Note: the PDK is modified. The flow below ran on IHP SG13G2 with a modified .lib file, in which the cells' delays, pin capacitances and power were randomly rescaled. The results are therefore not those of the original IHP SG13G2. The other PDK files (.lef, .gds, wire RC) are unchanged.

==> src/rtl/descrambler_lfsr_nlane_if.sv <==
// rtl/descrambler_lfsr_nlane_if.sv - beat stream bundle between deskew buffer, descrambler and parser
interface descrambler_lfsr_nlane_if #(
    parameter int LANES = 4,
    parameter int BPL   = 1
);
    logic                      in_valid;
    logic [LANES*BPL*8-1:0]    in_data;
    logic [LANES*BPL-1:0]      in_k;
    logic                      out_valid;
    logic [LANES*BPL*8-1:0]    out_data;
    logic [LANES*BPL-1:0]      out_k;

    modport master (
        output in_valid, in_data, in_k,
        input  out_valid, out_data, out_k
    );

    modport slave (
        input  in_valid, in_data, in_k,
        output out_valid, out_data, out_k
    );
endinterface

==> src/rtl/descrambler_lfsr_nlane.sv <==
// rtl/descrambler_lfsr_nlane.sv - per-lane x^16+x^5+x^4+x^3+1 descrambler, BPL bytes per lane per clock
module descrambler_lfsr_nlane #(
    parameter int          LANES = 4,
    parameter int          BPL   = 1,
    parameter logic [15:0] SEED  = 16'hFFFF
) (
    input  logic                   TX_CLK,
    input  logic                   rst,
    input  logic                   LFSR_RST,
    input  logic [LANES-1:0]       lane_en,
    input  logic                   scr_dis,
    descrambler_lfsr_nlane_if.slave s_if,
    output logic [LANES*16-1:0]    lfsr_state
);

    localparam logic [7:0] SYM_COM = 8'hBC;
    localparam logic [7:0] SYM_SKP = 8'h1C;

    logic [LANES-1:0][15:0]     lfsr_q;
    logic [LANES-1:0][15:0]     nxt_state;
    logic [LANES*BPL*8-1:0]     nxt_data;
    logic [15:0]                cur;
    logic [7:0]                 sym;
    logic                       sym_k;

    function automatic logic [15:0] step1(input logic [15:0] s);
        return {s[14:0], 1'b0} ^ (s[15] ? 16'h0039 : 16'h0000);
    endfunction

    // Unrolled eight Galois steps; synthesis flattens this to a closed-form XOR network.
    function automatic logic [15:0] adv8(input logic [15:0] s);
        logic [15:0] t;
        t = s;
        for (int i = 0; i < 8; i++) begin
            t = step1(t);
        end
        return t;
    endfunction

    // Feedback taps never reach the top byte within eight steps, so the key is s[15:8] reversed.
    function automatic logic [7:0] key_of(input logic [15:0] s);
        logic [7:0] kb;
        for (int i = 0; i < 8; i++) begin
            kb[i] = s[15-i];
        end
        return kb;
    endfunction

    always_comb begin
        nxt_data  = s_if.in_data;
        nxt_state = lfsr_q;
        cur       = SEED;
        sym       = 8'h00;
        sym_k     = 1'b0;
        for (int l = 0; l < LANES; l++) begin
            cur = LFSR_RST ? SEED : lfsr_q[l];
            if (s_if.in_valid && lane_en[l]) begin
                for (int b = 0; b < BPL; b++) begin
                    sym   = s_if.in_data[(l*BPL+b)*8 +: 8];
                    sym_k = s_if.in_k[l*BPL+b];
                    if (sym_k && sym == SYM_COM) begin
                        cur = SEED;
                    end else if (!(sym_k && sym == SYM_SKP)) begin
                        if (!sym_k && !scr_dis) begin
                            nxt_data[(l*BPL+b)*8 +: 8] = sym ^ key_of(cur);
                        end
                        cur = adv8(cur);
                    end
                end
            end
            nxt_state[l] = cur;
        end
    end

    always_ff @(posedge TX_CLK or negedge rst) begin
        if (!rst) begin
            s_if.out_valid <= 1'b0;
            s_if.out_data  <= '0;
            s_if.out_k     <= '0;
            lfsr_q         <= {LANES{SEED}};
        end else begin
            s_if.out_valid <= s_if.in_valid;
            if (s_if.in_valid) begin
                s_if.out_data <= nxt_data;
                s_if.out_k    <= s_if.in_k;
            end
            lfsr_q <= nxt_state;
        end
    end

    assign lfsr_state = lfsr_q;

endmodule

==> src/flat_wrapper.sv <==
// flat-port wrapper written by rule: the top's interface ports become plain ports
module descrambler_lfsr_nlane_flat 
#(
    parameter int          LANES = 4,
    parameter int          BPL   = 1,
    parameter logic [15:0] SEED  = 16'hFFFF
)
  (TX_CLK, rst, LFSR_RST, lane_en, scr_dis, lfsr_state, s_if_in_valid, s_if_in_data, s_if_in_k, s_if_out_valid, s_if_out_data, s_if_out_k);
  descrambler_lfsr_nlane_if #(.LANES(LANES), .BPL(BPL)) s_if_i ();
  input  logic TX_CLK;
  input  logic rst;
  input  logic LFSR_RST;
  input  logic [LANES-1:0] lane_en;
  input  logic scr_dis;
  output logic [LANES*16-1:0] lfsr_state;
  input wire logic [$bits(s_if_i.in_valid)-1:0] s_if_in_valid;
  input wire logic [$bits(s_if_i.in_data)-1:0] s_if_in_data;
  input wire logic [$bits(s_if_i.in_k)-1:0] s_if_in_k;
  output wire logic [$bits(s_if_i.out_valid)-1:0] s_if_out_valid;
  output wire logic [$bits(s_if_i.out_data)-1:0] s_if_out_data;
  output wire logic [$bits(s_if_i.out_k)-1:0] s_if_out_k;
  assign s_if_i.in_valid = s_if_in_valid;
  assign s_if_i.in_data = s_if_in_data;
  assign s_if_i.in_k = s_if_in_k;
  assign s_if_out_valid = s_if_i.out_valid;
  assign s_if_out_data = s_if_i.out_data;
  assign s_if_out_k = s_if_i.out_k;
  descrambler_lfsr_nlane #(.LANES(LANES), .BPL(BPL), .SEED(SEED)) u_core (.TX_CLK(TX_CLK), .rst(rst), .LFSR_RST(LFSR_RST), .lane_en(lane_en), .scr_dis(scr_dis), .s_if(s_if_i), .lfsr_state(lfsr_state));
endmodule
==> config.mk <==
export PLATFORM = ihp-sg13g2
export DESIGN_NAME = descrambler_lfsr_nlane_flat
export DESIGN_NICKNAME = d
export VERILOG_FILES = /design/src/rtl/descrambler_lfsr_nlane_if.sv /design/src/rtl/descrambler_lfsr_nlane.sv /design/src/flat_wrapper.sv
export SDC_FILE = /design/constraint.sdc
export NUM_CORES = 1
export LEC_CHECK = 0
export BUFFER_PORTS_ARGS = -buffer_cell sg13g2_buf_2
export CAP_MARGIN = 10
export CELL_PAD_IN_SITES_DETAIL_PLACEMENT = 1
export CELL_PAD_IN_SITES_GLOBAL_PLACEMENT = 2
export CORE_AREA = 24 24 204 207
export DETAILED_ROUTE_END_ITERATION = 10
export DIE_AREA = 0 0 228 231
export LIB_FILES = /design/modified/sg13g2_stdcell_typ_1p20V_25C.lib
export PLACE_DENSITY_LB_ADDON = 0.1
export SYNTH_ARGS = -nofsm -noshare
export SYNTH_HDL_FRONTEND = slang
export SYNTH_SLANG_ARGS = --single-unit
==> constraint.sdc <==
create_clock -name TX_CLK -period 1.4 [get_ports TX_CLK]
set_clock_uncertainty 0.2 [all_clocks]
set_input_delay 0.21 -clock TX_CLK [delete_from_list [all_inputs] [get_ports TX_CLK]]
set_output_delay 0.21 -clock TX_CLK [all_outputs]
set_load 0.05 [all_outputs]
==> ihp-sg13g2_excerpts/config.mk <==
# Excerpt of ihp-sg13g2/config.mk
# A value set with ?= is a default, which the design's own settings replace.
export DONT_USE_CELLS += \
sg13g2_lgcp_1 \
sg13g2_sighold \
sg13g2_slgcp_1 \
sg13g2_dfrbp_2
export IO_PLACER_V ?= Metal2
export IO_PLACER_H ?= Metal3
export CORE_MARGIN ?= 17.5
export PLACE_DENSITY ?= 0.65
export MIN_ROUTING_LAYER    ?= Metal2
export MAX_ROUTING_LAYER    ?= Metal5
==> ihp-sg13g2_excerpts/tech.lef <==
# Excerpt of ihp-sg13g2/lef/sg13g2_tech.lef
LAYER Metal1
  TYPE ROUTING ;
  DIRECTION HORIZONTAL ;
  PITCH 0.42 ;
  WIDTH 0.16 ;
END Metal1
LAYER Metal2
  TYPE ROUTING ;
  DIRECTION VERTICAL ;
  PITCH 0.48 ;
  WIDTH 0.20 ;
END Metal2
LAYER Metal3
  TYPE ROUTING ;
  DIRECTION HORIZONTAL ;
  PITCH 0.42 ;
  WIDTH 0.20 ;
END Metal3
LAYER Metal4
  TYPE ROUTING ;
  DIRECTION VERTICAL ;
  PITCH 0.48 ;
  WIDTH 0.20 ;
END Metal4
LAYER Metal5
  TYPE ROUTING ;
  DIRECTION HORIZONTAL ;
  PITCH 0.42 ;
  WIDTH 0.20 ;
END Metal5
# Excerpt of ihp-sg13g2/lef/sg13g2_stdcell.lef
SITE CoreSite
  CLASS CORE ;
  SIZE 0.48 BY 3.78 ;
END CoreSite
==> ihp-sg13g2_excerpts/setRC.tcl <==
# Excerpt of ihp-sg13g2/setRC.tcl
# Resistance in kohm and capacitance in pF, per um of wire. Final timing uses extracted values instead.
set_layer_rc -layer Metal2 -resistance 2.53519E-03 -capacitance 1.69121E-04
set_layer_rc -layer Metal3 -resistance 1.54329E-03 -capacitance 1.82832E-04
set_layer_rc -layer Metal4 -resistance 6.31424E-04 -capacitance 1.66454E-04
set_layer_rc -layer Metal5 -resistance 6.84051E-04 -capacitance 8.57431E-05
set_wire_rc -signal -resistance 2.07259E-03 -capacitance 1.73072E-04
set_wire_rc -clock -resistance 2.48603E-03 -capacitance 1.44812E-04
==> ihp-sg13g2_excerpts/modified/cells.lib <==
/* Modified .lib (not the original IHP SG13G2 values) */
/* Excerpt of the modified library that the flow read. Cells: for some kinds of gate, the type with
   the most instances after synthesis (run 1). Some cells of the worst setup path after synthesis
   (run 1) are included. Some of that path's arcs have their delay table, with only the index points
   near the path's slews and loads. The other tables are samples, cut to their first index points.
   Everything else is left out. */
/* /design/modified/sg13g2_stdcell_typ_1p20V_25C.lib (modified) */
library (sg13g2_stdcell_typ_1p20V_25C) {
  delay_model : table_lookup;
  capacitive_load_unit (1,pf);
  leakage_power_unit : "1pW";
  time_unit : "1ns";
  voltage_unit : "1V";
  input_threshold_pct_fall : 50;
  input_threshold_pct_rise : 50;
  nom_voltage : 1.2;
  output_threshold_pct_fall : 50;
  output_threshold_pct_rise : 50;
  slew_lower_threshold_pct_fall : 20;
  slew_lower_threshold_pct_rise : 20;
  slew_upper_threshold_pct_fall : 80;
  slew_upper_threshold_pct_rise : 80;
  power_lut_template (POWER_7x7ds1) {
    variable_1 : input_transition_time;
    variable_2 : total_output_net_capacitance;
  }
  lu_table_template (TIMING_DELAY_7x7ds1) {
    variable_1 : input_net_transition;
    variable_2 : total_output_net_capacitance;
  }
  power_lut_template (passive_POWER_7x1ds1) {
    variable_1 : input_transition_time;
  }
  cell (sg13g2_a21oi_1) {
    area : 9.072;
    cell_leakage_power : 99.595;
    pin (Y) {
      direction : "output";
      function : "!((A1*A2)+B1)";
      max_capacitance : 0.3;
      internal_power () {
        related_pin : "B1";
        rise_power (POWER_7x7ds1) {
          index_1 ("0.0186, 0.0966, 0.174");
          index_2 ("0.001, 0.0234");
          values ( \
            "0.00134492, 0.00161325", \
            "0.00130927, 0.00146401", \
            "0.00140162, 0.0014181" \
          );
        }
      }
    }
    pin (A1) {
      direction : "input";
      capacitance : 0.00247141;
    }
    pin (A2) {
      direction : "input";
      capacitance : 0.00250058;
    }
    pin (B1) {
      direction : "input";
      capacitance : 0.0023602;
    }
  }
  cell (sg13g2_a21oi_2) {
    area : 14.5152;
    pin (Y) {
      direction : "output";
      function : "!((A1*A2)+B1)";
      max_capacitance : 0.6;
      timing () {
        related_pin : "A1";
        timing_sense : negative_unate;
        timing_type : combinational;
        cell_fall (TIMING_DELAY_7x7ds1) {
          index_1 ("0.174, 0.3294, 0.6408");
          index_2 ("0.001, 0.0468");
          values ( \
            "0.128258, 0.337858", \
            "0.165277, 0.430679", \
            "0.216881, 0.568994" \
          );
        }
      }
      timing () {
        related_pin : "A2";
        timing_sense : negative_unate;
        timing_type : combinational;
        cell_rise (TIMING_DELAY_7x7ds1) {
          index_1 ("0.0186, 0.0966");
          index_2 ("0.001, 0.0468");
          values ( \
            "0.0810827, 0.2953", \
            "0.124892, 0.347981" \
          );
        }
      }
    }
    pin (A1) {
      direction : "input";
      capacitance : 0.00476669;
    }
    pin (A2) {
      direction : "input";
      capacitance : 0.00498583;
    }
    pin (B1) {
      direction : "input";
      capacitance : 0.00462489;
    }
  }
  cell (sg13g2_and2_1) {
    area : 9.072;
    cell_leakage_power : 116.969;
    pin (X) {
      direction : "output";
      function : "(A*B)";
      max_capacitance : 0.3;
      timing () {
        related_pin : "A";
        timing_sense : positive_unate;
        timing_type : combinational;
        cell_rise (TIMING_DELAY_7x7ds1) {
          index_1 ("0.0186, 0.0966");
          index_2 ("0.001, 0.0234");
          values ( \
            "0.0729272, 0.14859", \
            "0.108336, 0.18507" \
          );
        }
      }
    }
    pin (A) {
      direction : "input";
      capacitance : 0.00213575;
    }
    pin (B) {
      direction : "input";
      capacitance : 0.00213034;
    }
  }
  cell (sg13g2_buf_1) {
    area : 7.2576;
    cell_leakage_power : 129.071;
    pin (X) {
      direction : "output";
      function : "A";
      max_capacitance : 0.3;
    }
    pin (A) {
      direction : "input";
      capacitance : 0.00269343;
    }
  }
  cell (sg13g2_buf_16) {
    area : 45.36;
    pin (X) {
      direction : "output";
      function : "A";
      max_capacitance : 4.8;
      timing () {
        related_pin : "A";
        timing_sense : positive_unate;
        timing_type : combinational;
        cell_fall (TIMING_DELAY_7x7ds1) {
          index_1 ("0.0186, 0.0966");
          index_2 ("0.001, 0.3744");
          values ( \
            "0.0795349, 0.163246", \
            "0.126198, 0.211539" \
          );
        }
      }
    }
    pin (A) {
      direction : "input";
      capacitance : 0.0202894;
    }
  }
  cell (sg13g2_buf_8) {
    area : 23.5872;
    pin (X) {
      direction : "output";
      function : "A";
      max_capacitance : 2.4;
      timing () {
        related_pin : "A";
        timing_sense : positive_unate;
        timing_type : combinational;
        cell_fall (TIMING_DELAY_7x7ds1) {
          index_1 ("0.0966, 0.174");
          index_2 ("0.001, 0.1872");
          values ( \
            "0.126249, 0.210358", \
            "0.157421, 0.244256" \
          );
        }
      }
    }
    pin (A) {
      direction : "input";
      capacitance : 0.0101933;
    }
  }
  cell (sg13g2_dfrbpq_1) {
    area : 48.9888;
    cell_leakage_power : 306.31;
    pin (Q) {
      direction : "output";
      function : "IQ";
      max_capacitance : 0.3;
      timing () {
        related_pin : "CLK";
        timing_sense : non_unate;
        timing_type : rising_edge;
        cell_rise (TIMING_DELAY_7x7ds1) {
          index_1 ("0.0186, 0.0966");
          index_2 ("0.001, 0.0234, 0.039");
          values ( \
            "0.135991, 0.192754, 0.230439", \
            "0.168678, 0.225941, 0.263727" \
          );
        }
      }
    }
    pin (CLK) {
      direction : "input";
      capacitance : 0.00271429;
      internal_power () {
        rise_power (passive_POWER_7x1ds1) {
          index_1 ("0.0186, 0.0966, 0.174");
          values ( \
            "0.0104945, 0.0101275, 0.0101526" \
          );
        }
      }
    }
    pin (D) {
      direction : "input";
      capacitance : 0.00139123;
    }
    pin (RESET_B) {
      direction : "input";
      capacitance : 0.00498493;
    }
    ff (IQ,IQN) {
      clear : "RESET_B'";
      clocked_on : "CLK";
      next_state : "D";
    }
  }
  cell (sg13g2_inv_1) {
    area : 5.4432;
    cell_leakage_power : 45.3623;
    pin (Y) {
      direction : "output";
      function : "!(A)";
      max_capacitance : 0.3;
      timing () {
        related_pin : "A";
        timing_sense : negative_unate;
        timing_type : combinational;
        cell_rise (TIMING_DELAY_7x7ds1) {
          index_1 ("0.0186, 0.0966, 0.174");
          index_2 ("0.001, 0.0234, 0.039");
          values ( \
            "0.020976, 0.0865948, 0.1307", \
            "0.0406301, 0.129927, 0.175789", \
            "0.0504485, 0.164251, 0.215462" \
          );
        }
      }
    }
    pin (A) {
      direction : "input";
      capacitance : 0.0026954;
    }
  }
  cell (sg13g2_mux2_1) {
    area : 18.144;
    cell_leakage_power : 197.071;
    pin (X) {
      direction : "output";
      function : "(!S*A0)+(S*A1)";
      max_capacitance : 0.3;
      timing () {
        related_pin : "A0";
        timing_sense : positive_unate;
        timing_type : combinational;
        cell_rise (TIMING_DELAY_7x7ds1) {
          index_1 ("0.0186, 0.0966");
          index_2 ("0.001, 0.0234, 0.039");
          values ( \
            "0.114311, 0.216491, 0.280719", \
            "0.165695, 0.268357, 0.332724" \
          );
        }
      }
    }
    pin (A0) {
      direction : "input";
      capacitance : 0.00241908;
    }
    pin (A1) {
      direction : "input";
      capacitance : 0.00250961;
    }
    pin (S) {
      direction : "input";
      capacitance : 0.00439377;
    }
  }
  cell (sg13g2_nand2b_1) {
    area : 9.072;
    cell_leakage_power : 82.3155;
    pin (Y) {
      direction : "output";
      function : "!(!A_N*B)";
      max_capacitance : 0.3;
    }
    pin (A_N) {
      direction : "input";
      capacitance : 0.00239913;
    }
    pin (B) {
      direction : "input";
      capacitance : 0.00323715;
    }
  }
  cell (sg13g2_nand3b_1) {
    area : 12.7008;
    pin (Y) {
      direction : "output";
      function : "!(!A_N*B*C)";
      max_capacitance : 0.3;
      timing () {
        related_pin : "A_N";
        timing_sense : positive_unate;
        timing_type : combinational;
        cell_fall (TIMING_DELAY_7x7ds1) {
          index_1 ("0.0186, 0.0966, 0.174");
          index_2 ("0.001, 0.0234");
          values ( \
            "0.10813, 0.303961", \
            "0.152947, 0.348805", \
            "0.180527, 0.37649" \
          );
        }
      }
    }
    pin (A_N) {
      direction : "input";
      capacitance : 0.00237814;
    }
    pin (B) {
      direction : "input";
      capacitance : 0.00318121;
    }
    pin (C) {
      direction : "input";
      capacitance : 0.00319913;
    }
  }
  cell (sg13g2_nor2_1) {
    area : 7.2576;
    cell_leakage_power : 55.5587;
    pin (Y) {
      direction : "output";
      function : "!(A+B)";
      max_capacitance : 0.3;
    }
    pin (A) {
      direction : "input";
      capacitance : 0.00243254;
    }
    pin (B) {
      direction : "input";
      capacitance : 0.00233525;
    }
  }
  cell (sg13g2_nor4_2) {
    area : 21.7728;
    pin (Y) {
      direction : "output";
      function : "!(A+B+C+D)";
      max_capacitance : 0.6;
      timing () {
        related_pin : "D";
        timing_sense : negative_unate;
        timing_type : combinational;
        cell_rise (TIMING_DELAY_7x7ds1) {
          index_1 ("0.0186, 0.0966");
          index_2 ("0.001, 0.0468");
          values ( \
            "0.0672472, 0.367107", \
            "0.0934602, 0.394773" \
          );
        }
      }
    }
    pin (A) {
      direction : "input";
      capacitance : 0.0046071;
    }
    pin (B) {
      direction : "input";
      capacitance : 0.00457373;
    }
    pin (C) {
      direction : "input";
      capacitance : 0.00453765;
    }
    pin (D) {
      direction : "input";
      capacitance : 0.00442718;
    }
  }
  cell (sg13g2_o21ai_1) {
    area : 9.072;
    cell_leakage_power : 83.5824;
    pin (Y) {
      direction : "output";
      function : "!((A1+A2)*B1)";
      max_capacitance : 0.3;
      timing () {
        related_pin : "A1";
        timing_sense : negative_unate;
        timing_type : combinational;
        cell_rise (TIMING_DELAY_7x7ds1) {
          index_1 ("0.0186, 0.0966");
          index_2 ("0.001, 0.0234, 0.039");
          values ( \
            "0.0748625, 0.250462, 0.370702", \
            "0.10679, 0.286756, 0.407313" \
          );
        }
      }
    }
    pin (A1) {
      direction : "input";
      capacitance : 0.00407958;
    }
    pin (A2) {
      direction : "input";
      capacitance : 0.00404213;
    }
    pin (B1) {
      direction : "input";
      capacitance : 0.00388365;
    }
  }
  cell (sg13g2_or3_1) {
    area : 12.7008;
    cell_leakage_power : 97.5384;
    pin (X) {
      direction : "output";
      function : "(A+B+C)";
      max_capacitance : 0.3;
      timing () {
        related_pin : "C";
        timing_sense : positive_unate;
        timing_type : combinational;
        cell_fall (TIMING_DELAY_7x7ds1) {
          index_1 ("0.0186, 0.0966, 0.174");
          index_2 ("0.001, 0.0234");
          values ( \
            "0.139674, 0.232326", \
            "0.175218, 0.268678", \
            "0.203813, 0.298893" \
          );
        }
      }
    }
    pin (A) {
      direction : "input";
      capacitance : 0.00262017;
    }
    pin (B) {
      direction : "input";
      capacitance : 0.00255291;
    }
    pin (C) {
      direction : "input";
      capacitance : 0.00242711;
    }
  }
  cell (sg13g2_xnor2_1) {
    area : 14.5152;
    cell_leakage_power : 128.546;
    pin (Y) {
      direction : "output";
      function : "!(A^B)";
      max_capacitance : 0.3;
      timing () {
        related_pin : "A";
        timing_sense : non_unate;
        timing_type : combinational;
        cell_rise (TIMING_DELAY_7x7ds1) {
          index_1 ("0.0186, 0.0966, 0.174");
          index_2 ("0.001, 0.0234");
          values ( \
            "0.070171, 0.240475", \
            "0.1057, 0.281972", \
            "0.127771, 0.317813" \
          );
        }
      }
      internal_power () {
        related_pin : "B";
        rise_power (POWER_7x7ds1) {
          index_1 ("0.0186, 0.0966, 0.174");
          index_2 ("0.001, 0.0234");
          values ( \
            "0.00763647, 0.00760474", \
            "0.00731277, 0.00746412", \
            "0.00731813, 0.0074775" \
          );
        }
      }
    }
    pin (A) {
      direction : "input";
      capacitance : 0.00567801;
    }
    pin (B) {
      direction : "input";
      capacitance : 0.00513919;
    }
  }
}
The following results are with the modified .lib, not the original.
# --- Word-level counts from Yosys, hierarchy flattened ---
# Index checks and enable logic that the tools add are counted.
word_totals:
  regBits: 101
  inputBits: 45
  output_inout_bits: 101
  elab_cells: 136
classes:
  n_bitwise: 36
  mux: 64
  n_reduce_logical: 21
  n_eq_ne: 8
op_table:
  columns: ["op", "count"]
  rows:
  - ["bitwise XOR 16 bit", 32]
  - ["2-to-1 mux 16 bit", 16]
  - ["2-to-1 mux 6 bit", 32]
  - ["2-to-1 mux 8 bit", 16]
  - ["equality test 8 x 5 -> 1 bit (second input constant)", 4]
  - ["equality test 8 bit (second input constant)", 4]
  - ["bitwise XOR 8 bit", 4]
  - ["logical AND 1 bit", 16]
  - ["logical NOT 1 bit", 5]

# --- Longest topological paths before layout ---
# Gate-level depths: netlist (run 1).
depth:
  ltp_word: 20
  ltp_mapped: 7
  mapped_depth_nobuf: 5

# --- Worst setup path after synthesis (run 1) ---
# OpenSTA, ideal clock, no wires.
synth_path:
  path_type: "in2reg"
  from: "input s_if_in_data[6]"
  to: "register u_core.lfsr_q (netlist bit u_core.lfsr_state[3])"
  t_required_ns: 1.086
  path_buffers: 2
  slack_ns: -0.102
  setup_time_ns: 0.114
  arrival_time_ns: 1.188
  stages: 7
  cell_sequence: "nand3b_1 -> nor4_2 -> a21oi_2 -> buf_8 -> buf_16 -> or3_1 -> a21oi_2"
synth_via:
  elab_chain_len: 5
  elab_cells_between_ends: 7
  classes_between: "eq/ne (2); mux (3); reduce/logical (2)"
synth_lines:
  columns: ["element", "line_no", "source"]
  rows:
  - ["start: declaration", "flat_wrapper.sv:17", "input wire logic [$bits(s_if_i.in_data)-1:0] s_if_in_data;"]
  - ["equality test 8 x 5 -> 1 bit", "descrambler_lfsr_nlane.sv:63", "end else if (!(sym_k && sym == SYM_SKP)) begin"]
  - ["logical AND 1 bit", "descrambler_lfsr_nlane.sv:63", null]
  - ["2-to-1 mux 16 bit", "descrambler_lfsr_nlane.sv:63", null]
  - ["2-to-1 mux 16 bit (*)", "descrambler_lfsr_nlane.sv:61", "if (sym_k && sym == SYM_COM) begin"]
  - ["2-to-1 mux 16 bit (*)", "descrambler_lfsr_nlane.sv:57", "if (s_if.in_valid && lane_en[l]) begin"]
  - ["end signal: assignment", "descrambler_lfsr_nlane.sv:80", "lfsr_q <= {LANES{SEED}};"]
  - ["end signal: assignment", "descrambler_lfsr_nlane.sv:87", "lfsr_q <= nxt_state;"]
  - ["end: declaration", "descrambler_lfsr_nlane.sv:19", "logic [LANES-1:0][15:0] lfsr_q;"]
# Mark *: on every way between the ends. The rest lies on a longest branch, timed or not.
# A chain may end at the register's enable or synchronous reset.

# --- Worst setup path after layout (run 1) ---
layout_path:
  from: "input s_if_in_data[6]"
  to: "register u_core.lfsr_q (netlist bit u_core.lfsr_state[1])"
# The elaborated chain is that of the path after synthesis.

# --- Cells and area after synthesis (run 1), for the excerpt's cell types ---
synth_cells_by_type:
  columns: ["cell_type", "count", "total_area_um2"]
  rows:
  - ["dfrbpq_1", 101, 4947.9]
  - ["xnor2_1", 97, 1408.0]
  - ["a21oi_1", 77, 698.5]
  - ["inv_1", 66, 359.3]
  - ["nor2_1", 44, 319.3]
  - ["o21ai_1", 39, 353.8]
  - ["and2_1", 31, 281.2]
  - ["mux2_1", 27, 489.9]
  - ["buf_1", 17, 123.4]
  - ["nand2b_1", 16, 145.2]
  - ["nand3b_1", 7, 88.9]
  - ["a21oi_2", 6, 87.1]
  - ["or3_1", 4, 50.8]
  - ["buf_8", 3, 70.8]
  - ["buf_16", 1, 45.4]
  - ["nor4_2", 1, 21.8]
  - ["other types (17)", 87, 1056.0]
  - ["total", 624, 10547.1]

# --- Worst setup path after synthesis (run 1), arc by arc ---
# OpenSTA, ideal clock, no wires.
synth_launch:
  path_type: "in2reg"
  port_arrival_ns: 0.2100
synth_arcs:
  columns: ["cell_type", "arc", "edge_in_out", "input_transition_ns", "fanout", "output_load_pF", "arc_delay_ns", "out_arrival_ns"]
  rows:
  - ["nand3b_1", "A_N to Y", "fall to fall", 0.0000, 1, 0.0043, 0.1261, 0.3361]
  - ["nor4_2", "D to Y", "fall to rise", 0.0891, 3, 0.0116, 0.1605, 0.4966]
  - ["a21oi_2", "A1 to Y", "rise to fall", 0.1760, 1, 0.0100, 0.1702, 0.6668]
  - ["buf_8", "A to X", "fall to fall", 0.1181, 8, 0.0483, 0.1564, 0.8232]
  - ["buf_16", "A to X", "fall to fall", 0.0462, 10, 0.0312, 0.1029, 0.9261]
  - ["or3_1", "C to X", "fall to fall", 0.0287, 1, 0.0049, 0.1605, 1.0866]
  - ["a21oi_2", "A2 to Y", "fall to rise", 0.0518, 1, 0.0014, 0.1016, 1.1882]
synth_path_end:
  arrival_time_ns: 1.1882
  t_required_ns: 1.0863
  slack_ns: -0.1018

The following results are with the modified .lib, not the original.
==> impl_summary.log, run 1 <==
INFO  metric run_status = finished with violations
INFO  metric violations = fanout limit
INFO  metric synth_largest_type_area_fraction = 0.469
INFO  metric max_fanout_violation_count = 1
INFO  metric finalSetupViolCount = 0
INFO  metric initial_utilization = 0.330
INFO  metric drc_errors = 0
INFO  metric cp_data_arrival_time = 1.47 ns
INFO  metric pin_count_of_the_biggest_net_entering_global_routing = 17
INFO  metric rows = between 40 and 50
INFO  metric postSynthNetCount = 669
INFO  metric cp_top_family = simple AND/OR/NAND/NOR gates
INFO  metric worstHoldStart = s_if_in_valid
INFO  metric yosysWarningCount = 1
INFO  metric drtIter0Drc = 182
INFO  metric post_syn_area = 0.0105 mm²
INFO  metric largest_buffer_count_on_any_clock_path = 2
INFO  metric sum_of_metal3_wire_segment_lengths_after_detailed_routing = ~12000 µm
INFO  metric first_pass_iters = 4
INFO  metric worstRegToRegCells = 4
INFO  metric multiplexer_share_of_the_synthesized_area = 0.0578
INFO  metric core_area = 0.0320 mm²
INFO  metric wire_length_on_metal2 = between 15000 and 20000 µm
INFO  metric crit_path_max_fanout = 5
INFO  metric post_synth_num_cell_types = 33
INFO  metric num-nets-final = between 900 and 1000
INFO  metric wire_length_of_the_first_global_routing_pass = about 42000 µm
INFO  metric global_route.overflow_total = 0
INFO  metric crit_required = around 1.5 ns
INFO  metric route.vias.total = between 5000 and 6000
INFO  metric power.share.switching = 0.279
INFO  metric synth-main-ff-cell = sg13g2_dfrbpq_1
INFO  metric synth_cells = 624
INFO  metric final-hold-violation-count = 0
INFO  metric taps = 0
INFO  metric syn2layout_area_growth = 31.9%
INFO  metric max_stage_delay = around 0.23 ns
INFO  metric fillerInstances = approximately 2200
INFO  metric placed_area = 0.0126 mm²
INFO  metric dominant_combinational_cell_family_by_area_after_synthesis = XOR/XNOR gates
INFO  metric crit_path_start = s_if_in_data[6]
INFO  metric clock_input_transition_at_the_sequential_cells_of_the_worst_setup_and_hold_paths = 0.04 ns
INFO  metric ctsRootBufferMaster = sg13g2_buf_8
INFO  metric drt-wirelength-per-cell = between 30 and 40 µm
INFO  metric ys_top_cells_by_count = sg13g2_dfrbpq_1 (101), sg13g2_xnor2_1 (97), sg13g2_a21oi_1 (77), sg13g2_inv_1 (66), sg13g2_nor2_1 (44)
INFO  metric wl_metal4 = slightly above 400 µm
INFO  metric cts_sinks = around 100
INFO  metric worst-path-buf-inv = 3
INFO  metric standby_leakage_power = ~1.3 µW
INFO  metric p_clk_frac = 0.268
INFO  metric antenna_cells = 0
INFO  metric pwr_density_cell = approximately 550 mW/mm²
INFO  metric gr_peak_layer = Metal2
INFO  metric cts_buffers = 17
INFO  metric min_period = between 1 and 1.5 ns
INFO  metric final_layout_size_suffix_gt1_frac = 0.246
INFO  metric worst_hold_path_type = in -> reg
INFO  metric setup_repair_after_global_routing_missed_its_margin = yes
INFO  metric vias_per_cell = between 5 and 6
INFO  metric cap_viol_max_count = 0
INFO  metric final-max-slew-violation-count = 0
INFO  metric crit_path_top_delay_cell = sg13g2_nor4_2
INFO  metric synth.area.top_cells = sg13g2_dfrbpq_1 (47%), sg13g2_xnor2_1 (13%), sg13g2_a21oi_1 (6.6%)
INFO  metric worstSetupPathType = in -> reg
INFO  metric worst-path-stages = 8
INFO  metric hold_depth = 3
INFO  metric max_freq = 744 MHz
INFO  metric pwr-share-seq = 0.544
INFO  metric synth.ff_latch_count = 101
INFO  metric fraction_of_the_mapped_netlist_area_in_compound_gates = 0.124
INFO  metric power_switching = ~2100 µW
INFO  metric finalCritPeriodShare = 0.960
INFO  metric use_metal3 = 0.111
INFO  metric capturing_element_type_of_the_critical_path = register
INFO  metric io_buffer_count = about 150
INFO  metric worst_r2r_startpoint = u_core.lfsr_state[31]
INFO  metric synth_xor_area_frac = 0.162
INFO  metric die_area = around 0.053 mm²
INFO  metric route.final.wire_length = 27900 µm
INFO  metric ctsHtreeMaxLevel = 4
INFO  metric tritoncts = built
INFO  metric clk-insertion-delay-late = around 0.43 ns
INFO  metric max-slew-margin-rel = 0.872
INFO  metric grt_antenna_before_repair = 0
INFO  metric postSynthAreaPerCell = around 17 µm²
INFO  metric worstPathCellList = buf_2 -> nand3b_1 -> nor4_2 -> a21oi_2 -> buf_1 -> buf_4 -> mux2_2 -> and2_1
INFO  metric simple_gate_share_of_the_synthesized_area = 0.115
INFO  metric dp.final_hpwl = approximately 22000 µm
INFO  metric pwr-share-comb = 0.188
INFO  metric setup_tns = 0 ns
INFO  metric cell_type_with_the_largest_total_area_after_synthesis = sg13g2_dfrbpq_1
INFO  metric boundaryPins = approximately 150
INFO  metric cp-start-kind = primary input
INFO  metric die_w = between 200 and 250 µm
INFO  metric cell_internal_pwr = 5480 µW
INFO  metric drt.antenna.violating_nets = 0
INFO  metric vdd.ir_drop.worst = 16400 µV
INFO  metric ys_seq_area_frac = 0.469
INFO  metric grtUsageTotal = 0.0713
INFO  metric use_metal4 = 0
INFO  metric stdcell_area = roughly 0.014 mm²
INFO  metric chipHeight = roughly 230 µm
INFO  metric gpl.final_weighted_congestion = roughly 0.53
INFO  metric globalRoutemetal2Util = 0.181
INFO  metric yosysMostFrequentCell = sg13g2_dfrbpq_1
INFO  metric worstMarginPinSlew = ~0.32 ns
INFO  metric first_global_vias = approximately 5600
INFO  metric finish.utilization = 0.435
[metrics by stage]
step	cells	hold WS, ns	total power (µW)	worst slack, ns
global route	911	0.0156	7940	-0.0531
CTS	908	0.00374	7690	0.0115
finish	911	0.00590	7600	0.0558
floorplan	624	0.0380	5080	-0.102
global placement	859	0.0828	5570	-0.296
detailed placement	860	0.0851	5600	-0.321
[placed cells by master (no fill, tap or decap)]
cell type             Yosys  routed
sg13g2_a21o_1            13      13
sg13g2_a21oi_1           77      76
sg13g2_a21oi_2            6       7
sg13g2_and2_1            31      31
sg13g2_and4_1             1       1
sg13g2_buf_1             17      91
sg13g2_buf_16             1      16
sg13g2_buf_2             11     154
sg13g2_buf_4              4      14
sg13g2_buf_8              3      13
sg13g2_dfrbpq_1         101      94
sg13g2_dfrbpq_2           0       7
sg13g2_dlygate4sd3_1      0      24
sg13g2_inv_1             66      75
sg13g2_inv_2              0       2
sg13g2_mux2_1            27      27
sg13g2_mux2_2             6       6
sg13g2_nand2_1           14      14
sg13g2_nand2b_1          16      16
sg13g2_nand3_1            1       1
sg13g2_nand3b_1           7       7
sg13g2_nand4_1            1       1
sg13g2_nor2_1            44      44
sg13g2_nor2_2             1       1
sg13g2_nor2b_2            1       1
sg13g2_nor3_1             2       2
sg13g2_nor3_2             1       1
sg13g2_nor4_1             3       3
sg13g2_nor4_2             1       1
sg13g2_o21ai_1           39      39
sg13g2_or2_1              3       3
sg13g2_or2_2              1       1
sg13g2_or3_1              4       4
sg13g2_or4_1              3       3
sg13g2_xnor2_1           97      97
sg13g2_xor2_1            21      21
[layer usage]
metal / vias to the layer above / part of all wire
Metal1: 2665 / -
Metal2: 2310 / 0.55
Metal3: 38 / 0.43
Metal4: 0 / 0.015
Metal5: - / 0
[power by group through the flow]
stage	registers (µW)	logic, µW	clock network (µW)
after floorplan	4280	799	0
after global placement	4170	1400	0
after detailed placement	4180	1420	0
after CTS	4140	1450	2100
after global routing	4170	1560	2210
final	4130	1430	2030
[flip-flops by register name (all words and copies together), names as in the netlist]
name                   cells
u_core.s_if.out_valid      1
u_core.s_if.out_data      32
u_core.s_if.out_k          4
u_core.lfsr_state         64
[logic make-up (layout without fill, tap and decap cells)]
kind of cell	after synthesis	after routing
AOI/OAI and AO/OA	135	135
xor gates and xnor gates	118	118
buffers and inverters	102	389
DFF	101	101
muxes	33	33
and+or+nand+nor	135	135
[final cells by class]
cell class                 instances  area (µm²)  area share
clock buffer                      17         749      0.0538
inverter                          66         363      0.0261
timing repair buffer             295        2940       0.211
sequential                       101        4960       0.356
multi-input combinational        421        4850       0.348
clock inverter                    11        59.9     0.00430
[worst min-delay path: cells and delay by family]
kind | cells | cell delay [ns]
compound gates | 1 | 0.13
buf+inv | 2 | 0.25
[path summary, 6_finish.rpt]
path | endpoint | slack (ns)
worst max-delay path | u_core.lfsr_state[1] | 0.06
worst min-delay path | u_core.s_if.out_data[18] | 0.006
worst max register to register | u_core.lfsr_state[26] | 0.09
worst min register to register | u_core.s_if.out_data[28] | 0.10
max in group asynchronous | u_core.s_if.out_data[12] | 0.63
min in group asynchronous | u_core.lfsr_state[22] | 0.03
[repair_timing]
action	CTS	global route
endpoints found under the setup margin	8	18
gates resized for setup	7	16
hold endpoints to repair	24	0
cloned	0	0
pin swaps	0	4
setup buffers	0	3
hold buffers	24	0
Power figures use the tool's default switching activity.
==> inputs of run 2 (changes only) <==
CORE_AREA = 24 24 197 200   (was 24 24 204 207)
DIE_AREA = 0 0 221 224   (was 0 0 228 231)
clock period = 1.24 ns   (was 1.4 ns; I/O delays follow)
The following results are with the modified .lib, not the original.
==> run 2 against run 1 <==
The run ends with fanout limit, setup timing unresolved; non-clock buffer count rose by 108; sequential power rose by 14%; via count rose by 9.2%; count of clock-buffer cells in the layout did not move; critical path type is now reg -> reg; largest power group unchanged.
==> impl_summary.log, run 2 (synthesis results as in run 1) <==
INFO  metric die_area = 0.0495 mm² (-6.0%)
INFO  metric chipHeight = 224 µm (-3.0%)
INFO  metric cts_sinks = 101 (unchanged)
INFO  metric global_route.overflow_total = 0 (unchanged)
INFO  metric finish.utilization = 0.590 (+0.155)
INFO  metric min_period = ~1.3 ns
INFO  metric route.vias.total = 5474 (+9.2%)
INFO  metric power_switching = 2610 µW (+23%)
INFO  metric vdd.ir_drop.worst = 15900 µV (-3.0%)
INFO  metric stdcell_area = 0.0174 mm² (+25%)
INFO  metric ctsHtreeMaxLevel = 4 (unchanged)
INFO  metric max_fanout_violation_count = 1 (unchanged)
INFO  metric route.final.wire_length = 30900 µm (+11%)
INFO  metric dp.final_hpwl = 22800 µm (+1.5%)
INFO  metric worstSetupPathType = reg -> reg
INFO  metric boundaryPins = 146 (unchanged)
INFO  metric final_layout_size_suffix_gt1_frac = 0.393 (+0.147)
INFO  metric max_stage_delay = 0.19 ns (-0.04 ns)
INFO  metric grtUsageTotal = 0.0813 (+0.0100)
INFO  metric most-common-layout-cells = sg13g2_buf_1 (145), sg13g2_xnor2_1 (97), sg13g2_buf_8 (94)
INFO  metric wire_length_of_the_first_global_routing_pass = 45300 µm (+8.6%)
INFO  metric crit_path_max_fanout = 3 (-2)
INFO  metric tritoncts = built
INFO  metric clock_input_transition_at_the_sequential_cells_of_the_worst_setup_and_hold_paths = 0.04 ns (about the same)
INFO  metric drt-wirelength-per-cell = 30.3 µm (-1.2%)
INFO  metric standby_leakage_power = 0.914 µW (-28%)
INFO  metric finalWorstSetupSlack = -0.0823 ns (-0.138 ns)
INFO  metric cap_viol_max_count = 0 (unchanged)
INFO  metric cpMostUsedCell = sg13g2_xnor2_1
INFO  metric gpl.final_weighted_congestion = 0.565 (+5.8%)
INFO  metric layout.cells.most_common = sg13g2_buf_1
INFO  metric power.share.switching = 0.284 (+0.00559)
INFO  metric finalNonFillerCells = 1019 (+12%)
INFO  metric drc_errors = 0 (unchanged)
INFO  metric io_buffer_count = 145 (unchanged)
INFO  metric num-nets-final = 1055 (+11%)
INFO  metric setup_tns = -0.446 ns (-0.446 ns)
INFO  metric drtIter0Drc = 165 (-9.3%)
INFO  metric cts_buffers = 17 (unchanged)
INFO  metric setup_repair_after_global_routing_missed_its_margin = yes
INFO  metric antenna_cells = 0 (unchanged)
INFO  metric number_of_cells_after_detailed_placement = 884 (+2.8%)
INFO  metric worstMarginPinSlew = 0.293 ns (-0.0278 ns)
INFO  metric max_freq = 756 MHz
INFO  metric max-slew-margin-rel = 0.883 (+0.0111)
INFO  metric rows = 45 (-4.3%)
INFO  metric drt.antenna.violating_nets = 0 (unchanged)
INFO  metric final-max-slew-violation-count = 0 (unchanged)
INFO  metric pin_count_of_the_biggest_net_entering_global_routing = 17 (unchanged)
INFO  metric cp_data_arrival_time = 1.43 ns (-0.04 ns)
INFO  metric largest_buffer_count_on_any_clock_path = 2 (unchanged)
INFO  metric worstPathCellList = buf_2 -> buf_1 -> xnor2_1 -> xnor2_1 -> nand2b_1 -> a21oi_1
INFO  metric capturing_element_type_of_the_critical_path = register
INFO  metric fillerInstances = 1838 (-17%)
INFO  metric violations = fanout limit, setup timing
INFO  metric taps = 0 (unchanged)
INFO  metric vias_per_cell = 5.37 (-2.4%)
INFO  metric die_w = 221 µm (-3.1%)
INFO  metric initial_utilization = 0.359 (+0.0290)
INFO  metric cp-start-kind = register
INFO  metric worst_hold_path_type = in -> reg
INFO  metric syn2layout_area_growth = 64.6%
INFO  metric run_status = finished with violations
INFO  metric finalSetupViolCount = 16 (+16)
INFO  metric p_clk_frac = 0.248 (-0.020)
INFO  metric largest_register_ff_count = 64 (unchanged)
INFO  metric cell_internal_pwr = 6570 µW (+20%)
INFO  metric total_power = 9180 µW (+21%)
INFO  metric pwr-share-seq = 0.512 (-0.032)
INFO  metric placed_area = 0.0130 mm² (+3.3%)
INFO  metric finalCritPeriodShare = 1.07
INFO  metric first_pass_iters = 4 (unchanged)
INFO  metric crit_required = 1.35 ns (-0.18 ns)
INFO  metric pwr_density_cell = 529 mW/mm² (-3.1%)
INFO  metric first_global_vias = 5991 (+6.8%)
INFO  metric core_area = 0.0294 mm² (-8.1%)
INFO  metric clk-insertion-delay-late = 0.42 ns (about the same)
INFO  metric grt_antenna_before_repair = 0 (unchanged)
INFO  metric crit_path_top_delay_cell = sg13g2_dfrbpq_2
INFO  metric pwr-share-comb = 0.240 (+0.052)
INFO  metric final-hold-violation-count = 0 (unchanged)
INFO  metric ctsRootBufferMaster = sg13g2_buf_8
## run 2: cell count changes in the layout (fill, tap and decap cells not counted), sizes merged
cell	change
buf	+100
dlygate4sd3	+8
## run 2: what timing repair did
item,in CTS,in global routing
pin swaps,20,39
endpoints found under the setup margin,72,140
hold endpoints to repair,30,0
resized for setup,248,124
hold buffers,32,0
setup buffers,46,36
## run 2: worst max-delay path, delay by kind of cell (launching register included)
| kind | cells | cell delay (ns) |
|---|---|---|
| DFF | 1 | 0.19 |
| xor gates and xnor gates | 2 | 0.31 |
| AOI/OAI and AO/OA | 1 | 0.13 |
| and+or+nand+nor | 1 | 0.13 |
| buffers and inverters | 2 | 0.25 |
## run 2: layer usage
metal | wire [µm] | track usage | vias to the layer above | part of all wire
Metal5 | 0 | 0 | - | 0
Metal1 | - | - | 2893 | -
Metal2 | 17500 | 0.206 | 2511 | 0.57
Metal3 | 13000 | 0.126 | 70 | 0.42
Metal4 | 401 | 0.000699 | 0 | 0.013
## run 2: final timing paths
kind,start,endpoint,slack [ns],depth (start not counted)
worst max-delay path,u_core.lfsr_state[28],u_core.lfsr_state[20],-0.08,6
worst min-delay path,s_if_in_valid,u_core.s_if.out_data[16],0.01,4
worst max register to register,u_core.lfsr_state[28],u_core.lfsr_state[20],-0.08,6
worst min register to register,u_core.s_if.out_data[10],u_core.s_if.out_data[10],0.10,2
max in group asynchronous,rst,u_core.s_if.out_data[14],0.50,3
min in group asynchronous,rst,u_core.s_if.out_data[28],0.06,2
## run 2: stage by stage
step	setup slack, ns	hold WS (ns)
2_1_floorplan	-0.238	0.0140
3_3_place_gp	-0.437	0.0817
3_5_place_dp	-0.489	0.0837
4_1_cts	-0.0563	0.00203
5_1_grt	-0.142	0.0172
6_report	-0.0823	0.00952
## run 2: layout make-up
cell class                      count  area (µm²)  area share
Clock inverter                     11        59.9     0.00345
Timing Repair Buffer              403        5800       0.334
Sequential cell                   101        5050       0.291
Inverter                           66         633      0.0365
Clock buffer                       17         749      0.0432
Multi-Input combinational cell    421        5070       0.292
## run 2: power by group through the flow
stage / sequential [µW] / combinational (µW) / clock, µW
6_report: 4700 / 2200 / 2280
5_1_grt: 4730 / 2370 / 2470
4_1_cts: 4680 / 2050 / 2340
3_5_place_dp: 4700 / 1670 / 0
3_3_place_gp: 4690 / 1640 / 0
2_1_floorplan: 4840 / 915 / 0
==> inputs of run 3 (changes only) <==
ABC_AREA = 1   (was unset)
CORE_AREA = 24 24 224 227   (was 24 24 197 200)
DIE_AREA = 0 0 248 251   (was 0 0 221 224)
The following results are with the modified .lib, not the original.
==> run 3 against run 2 <==
Largest power group unchanged; worst setup slack better by 0.084 ns; highest routed layer is now Metal5; maximum frequency is 6.7% higher; area after synthesis is 27% higher; the flow finishes with violations (hold timing, fanout limit); final area is 16% higher.
==> impl_summary.log, run 3 <==
INFO  metric fillerInstances = 2898 (+58%)
INFO  metric cell_type_with_the_largest_total_area_after_synthesis = sg13g2_dfrbpq_1
INFO  metric ctsHtreeMaxLevel = 4 (unchanged)
INFO  metric ys_seq_area_frac = 0.369 (-0.100)
INFO  metric drtIter0Drc = 307 (+86%)
INFO  metric synth_cells = 1123 (+80%)
INFO  metric route.vias.total = 7879 (+44%)
INFO  metric power_switching = 2930 µW (+12%)
INFO  metric drc_errors = 0 (unchanged)
INFO  metric final_layout_size_suffix_gt1_frac = 0.303 (-0.0894)
INFO  metric largest_buffer_count_on_any_clock_path = 2 (unchanged)
INFO  metric crit_path_start = s_if_in_data[23]
INFO  metric drt-wirelength-per-cell = 25.8 µm (-15%)
INFO  metric gpl.final_weighted_congestion = 0.513 (-9.2%)
INFO  metric vdd.ir_drop.worst = 9130 µV (-42%)
INFO  metric vias_per_cell = 5.06 (-5.8%)
INFO  metric num-nets-final = 1593 (+51%)
INFO  metric p_clk_frac = 0.248 (about the same)
INFO  metric max-slew-margin-rel = 0.881 (-0.00250)
INFO  metric final-hold-violation-count = 1 (+1)
INFO  metric layout.cells.most_common = sg13g2_nor2_1
INFO  metric clock_input_transition_at_the_sequential_cells_of_the_worst_setup_and_hold_paths = 0.04 ns (about the same)
INFO  metric io_buffer_count = 145 (unchanged)
INFO  metric ctsRootBufferMaster = sg13g2_buf_8
INFO  metric yosysMostFrequentCell = sg13g2_nor2_1
INFO  metric synth.area.top_cells = sg13g2_dfrbpq_1 (37%), sg13g2_nor2_1 (25%), sg13g2_inv_1 (7.4%)
INFO  metric pwr-share-comb = 0.254 (+0.014)
INFO  metric crit_path_top_delay_cell = sg13g2_dlygate4sd3_1
INFO  metric largest_register_ff_count = 64 (unchanged)
INFO  metric syn2layout_area_growth = 49.6%
INFO  metric pin_count_of_the_biggest_net_entering_global_routing = 17 (unchanged)
INFO  metric pre_cts_slack = -0.470 ns (+0.0191 ns)
INFO  metric cp-start-kind = primary input
INFO  metric cap_viol_max_count = 0 (unchanged)
INFO  metric timing.hold.ws = -0.00817 ns (-0.0177 ns)
INFO  metric postSynthNetCount = 1168 (+75%)
INFO  metric cts_buffers = 17 (unchanged)
INFO  metric core_area = 0.0400 mm² (+36%)
INFO  metric finalCritPeriodShare = 0.999 (-0.0674)
INFO  metric sum_of_metal3_wire_segment_lengths_after_detailed_routing = 16200 µm (+25%)
INFO  metric worstPathCellList = buf_2 -> dlygate4sd3_1 -> nand2_2 -> nor3_2 -> and2_1 -> buf_4 -> nor3_1
INFO  metric final-max-slew-violation-count = 0 (unchanged)
INFO  metric wire_length_on_metal2 = 23400 µm (+34%)
INFO  metric drt.antenna.violating_nets = 0 (unchanged)
INFO  metric max_fanout_violation_count = 1 (unchanged)
INFO  metric pwr-share-seq = 0.498 (-0.014)
INFO  metric taps = 0 (unchanged)
INFO  metric standby_leakage_power = 1.39 µW (+52%)
INFO  metric cp_data_arrival_time = 1.37 ns (-0.06 ns)
INFO  metric clk-insertion-delay-late = 0.43 ns (about the same)
INFO  metric topRoutingLayerUsed = Metal5
INFO  metric first_pass_iters = 5 (+1)
INFO  metric dp.final_hpwl = 31700 µm (+39%)
INFO  metric route.final.wire_length = 40100 µm (+30%)
INFO  metric rows = 53 (+18%)
INFO  metric boundaryPins = 146 (unchanged)
INFO  metric cell_internal_pwr = 6540 µW (-0.48%)
INFO  metric global_route.overflow_total = 0 (unchanged)
INFO  metric min_period = 1.24 ns (-0.0836 ns)
INFO  metric worstSetupPathType = in -> reg
INFO  metric postSynthAreaPerCell = 11.9 µm² (-29%)
INFO  metric cts_sinks = 101 (unchanged)
INFO  metric finalSetupViolCount = 0 (-16)
INFO  metric antenna_cells = 0 (unchanged)
INFO  metric grtUsageTotal = 0.0859 (+0.00464)
INFO  metric post_syn_area = 0.0134 mm² (+27%)
INFO  metric yosysWarningCount = 1 (unchanged)
INFO  metric crit_path_max_fanout = 5 (+2)
INFO  metric worstMarginPinSlew = 0.299 ns (+0.00627 ns)
INFO  metric finalWorstSetupSlack = 0.00127 ns (+0.0836 ns)
INFO  metric most-common-layout-cells = sg13g2_nor2_1 (439), sg13g2_buf_1 (167), sg13g2_inv_1 (130)
INFO  metric worst_r2r_startpoint = u_core.lfsr_state[44]
INFO  metric crit_required = 1.37 ns (+0.02 ns)
INFO  metric capturing_element_type_of_the_critical_path = register
INFO  metric ys_top_cells_by_count = sg13g2_nor2_1 (455), sg13g2_inv_1 (183), sg13g2_nor3_1 (102), sg13g2_dfrbpq_1 (101), sg13g2_nand2_1 (61)
INFO  metric cp_top_family = buffers and inverters
INFO  metric grt_antenna_before_repair = 0 (unchanged)
INFO  metric chipHeight = 251 µm (+12%)
INFO  metric synth-main-ff-cell = sg13g2_dfrbpq_1
INFO  metric synth_largest_type_area_fraction = 0.369 (-0.100)
INFO  metric power.share.switching = 0.309 (+0.0251)
INFO  metric synth.ff_latch_count = 101 (unchanged)
INFO  metric initial_utilization = 0.335 (-0.0235)
INFO  metric first_global_vias = 8637 (+44%)
INFO  metric pwr_density_cell = 472 mW/mm² (-11%)
INFO  metric max_freq = 807 MHz (+6.7%)
INFO  metric max_stage_delay = 0.49 ns (+0.30 ns)
INFO  metric setup_repair_after_global_routing_missed_its_margin = yes
INFO  metric worst-path-buf-inv = 3 (+1)
INFO  metric tritoncts = built
INFO  metric post_synth_num_cell_types = 28 (-15%)
INFO  metric wl_metal4 = 446 µm (+11%)
INFO  metric die_w = 248 µm (+12%)
INFO  metric die_area = 0.0622 mm² (+26%)
INFO  metric run_status = finished with violations
INFO  metric violations = hold timing, fanout limit
INFO  metric worstHoldStart = s_if_in_data[21]
INFO  metric worst_hold_path_type = in -> reg
INFO  metric wire_length_of_the_first_global_routing_pass = 61100 µm (+35%)
## run 3: per-layer routing
layer,vias to the layer above,track usage
Metal1,4283,-
Metal2,3523,0.226
Metal3,70,0.128
Metal4,3,0.000704
Metal5,-,0
## run 3: logic make-up after synthesis
kind of cell           count (synthesis)  synth area share
buffers and inverters                235             0.138
XOR/XNOR                              36            0.0390
flip-flops                           101             0.369
AND/OR/NAND/NOR                      739             0.445
AO/OA/AOI/OAI                         12           0.00917
## run 3: path summary, 6_finish.rpt
check	to	slack (ns)	cells after the start
max in group asynchronous	u_core.lfsr_state[55]	0.13	4
worst min register to register	u_core.s_if.out_data[24]	0.08	2
worst max register to register	u_core.s_if.out_data[19]	0.06	7
worst min-delay path	u_core.lfsr_state[44]	-0.008	5
min in group asynchronous	u_core.lfsr_state[4]	0.33	2
worst max-delay path	u_core.lfsr_state[47]	0.001	7
## run 3: cell type report
type                            count  area, µm²  area share
Sequential cell                   101       5000       0.249
Multi-Input combinational cell    787       6850       0.341
Inverter                          200       1400      0.0698
Timing Repair Buffer              441       6010       0.299
Clock buffer                       17        749      0.0373
Clock inverter                     11       59.9     0.00298
## run 3: worst register-to-register path, stage by stage (launching register included)
cell and delay, ns:
sg13g2_dfrbpq_2 0.18, sg13g2_buf_1 0.11, sg13g2_nand2_2 0.14, sg13g2_buf_1 0.13, sg13g2_nor2b_2 0.09, sg13g2_xnor2_1 0.12
sg13g2_nor2_1 0.07, sg13g2_nor2_1 0.04
## run 3: stage by stage
stage	area, µm²	utilization	instances	total power [µW]	setup TNS (ns)
2_1_floorplan	13500	-	1123	5870	-0.0386
3_3_place_gp	16400	0.411	1462	6650	-29.74
3_5_place_dp	16400	0.411	1462	6670	-31.83
4_1_cts	19400	0.485	1548	9410	-0.519
5_1_grt	20100	0.502	1557	9930	-0.675
6_report	20100	0.502	1557	9470	0
## run 3: timing repair
action	4_1_cts	5_1_grt
gates cloned	0	0
endpoints found under the hold margin	43	3
resized for setup	200	149
endpoints found under the setup margin	65	123
hold buffers	50	2
setup buffers	13	18
pin swaps	0	10
## run 3: power groups by stage
stage	Combinational (µW)	Sequential (µW)	Clock [µW]
global route	2660	4740	2530
detailed placement	1970	4700	0
global placement	1950	4700	0
finish	2410	4720	2350
floorplan	1020	4840	0
CTS	2320	4680	2410
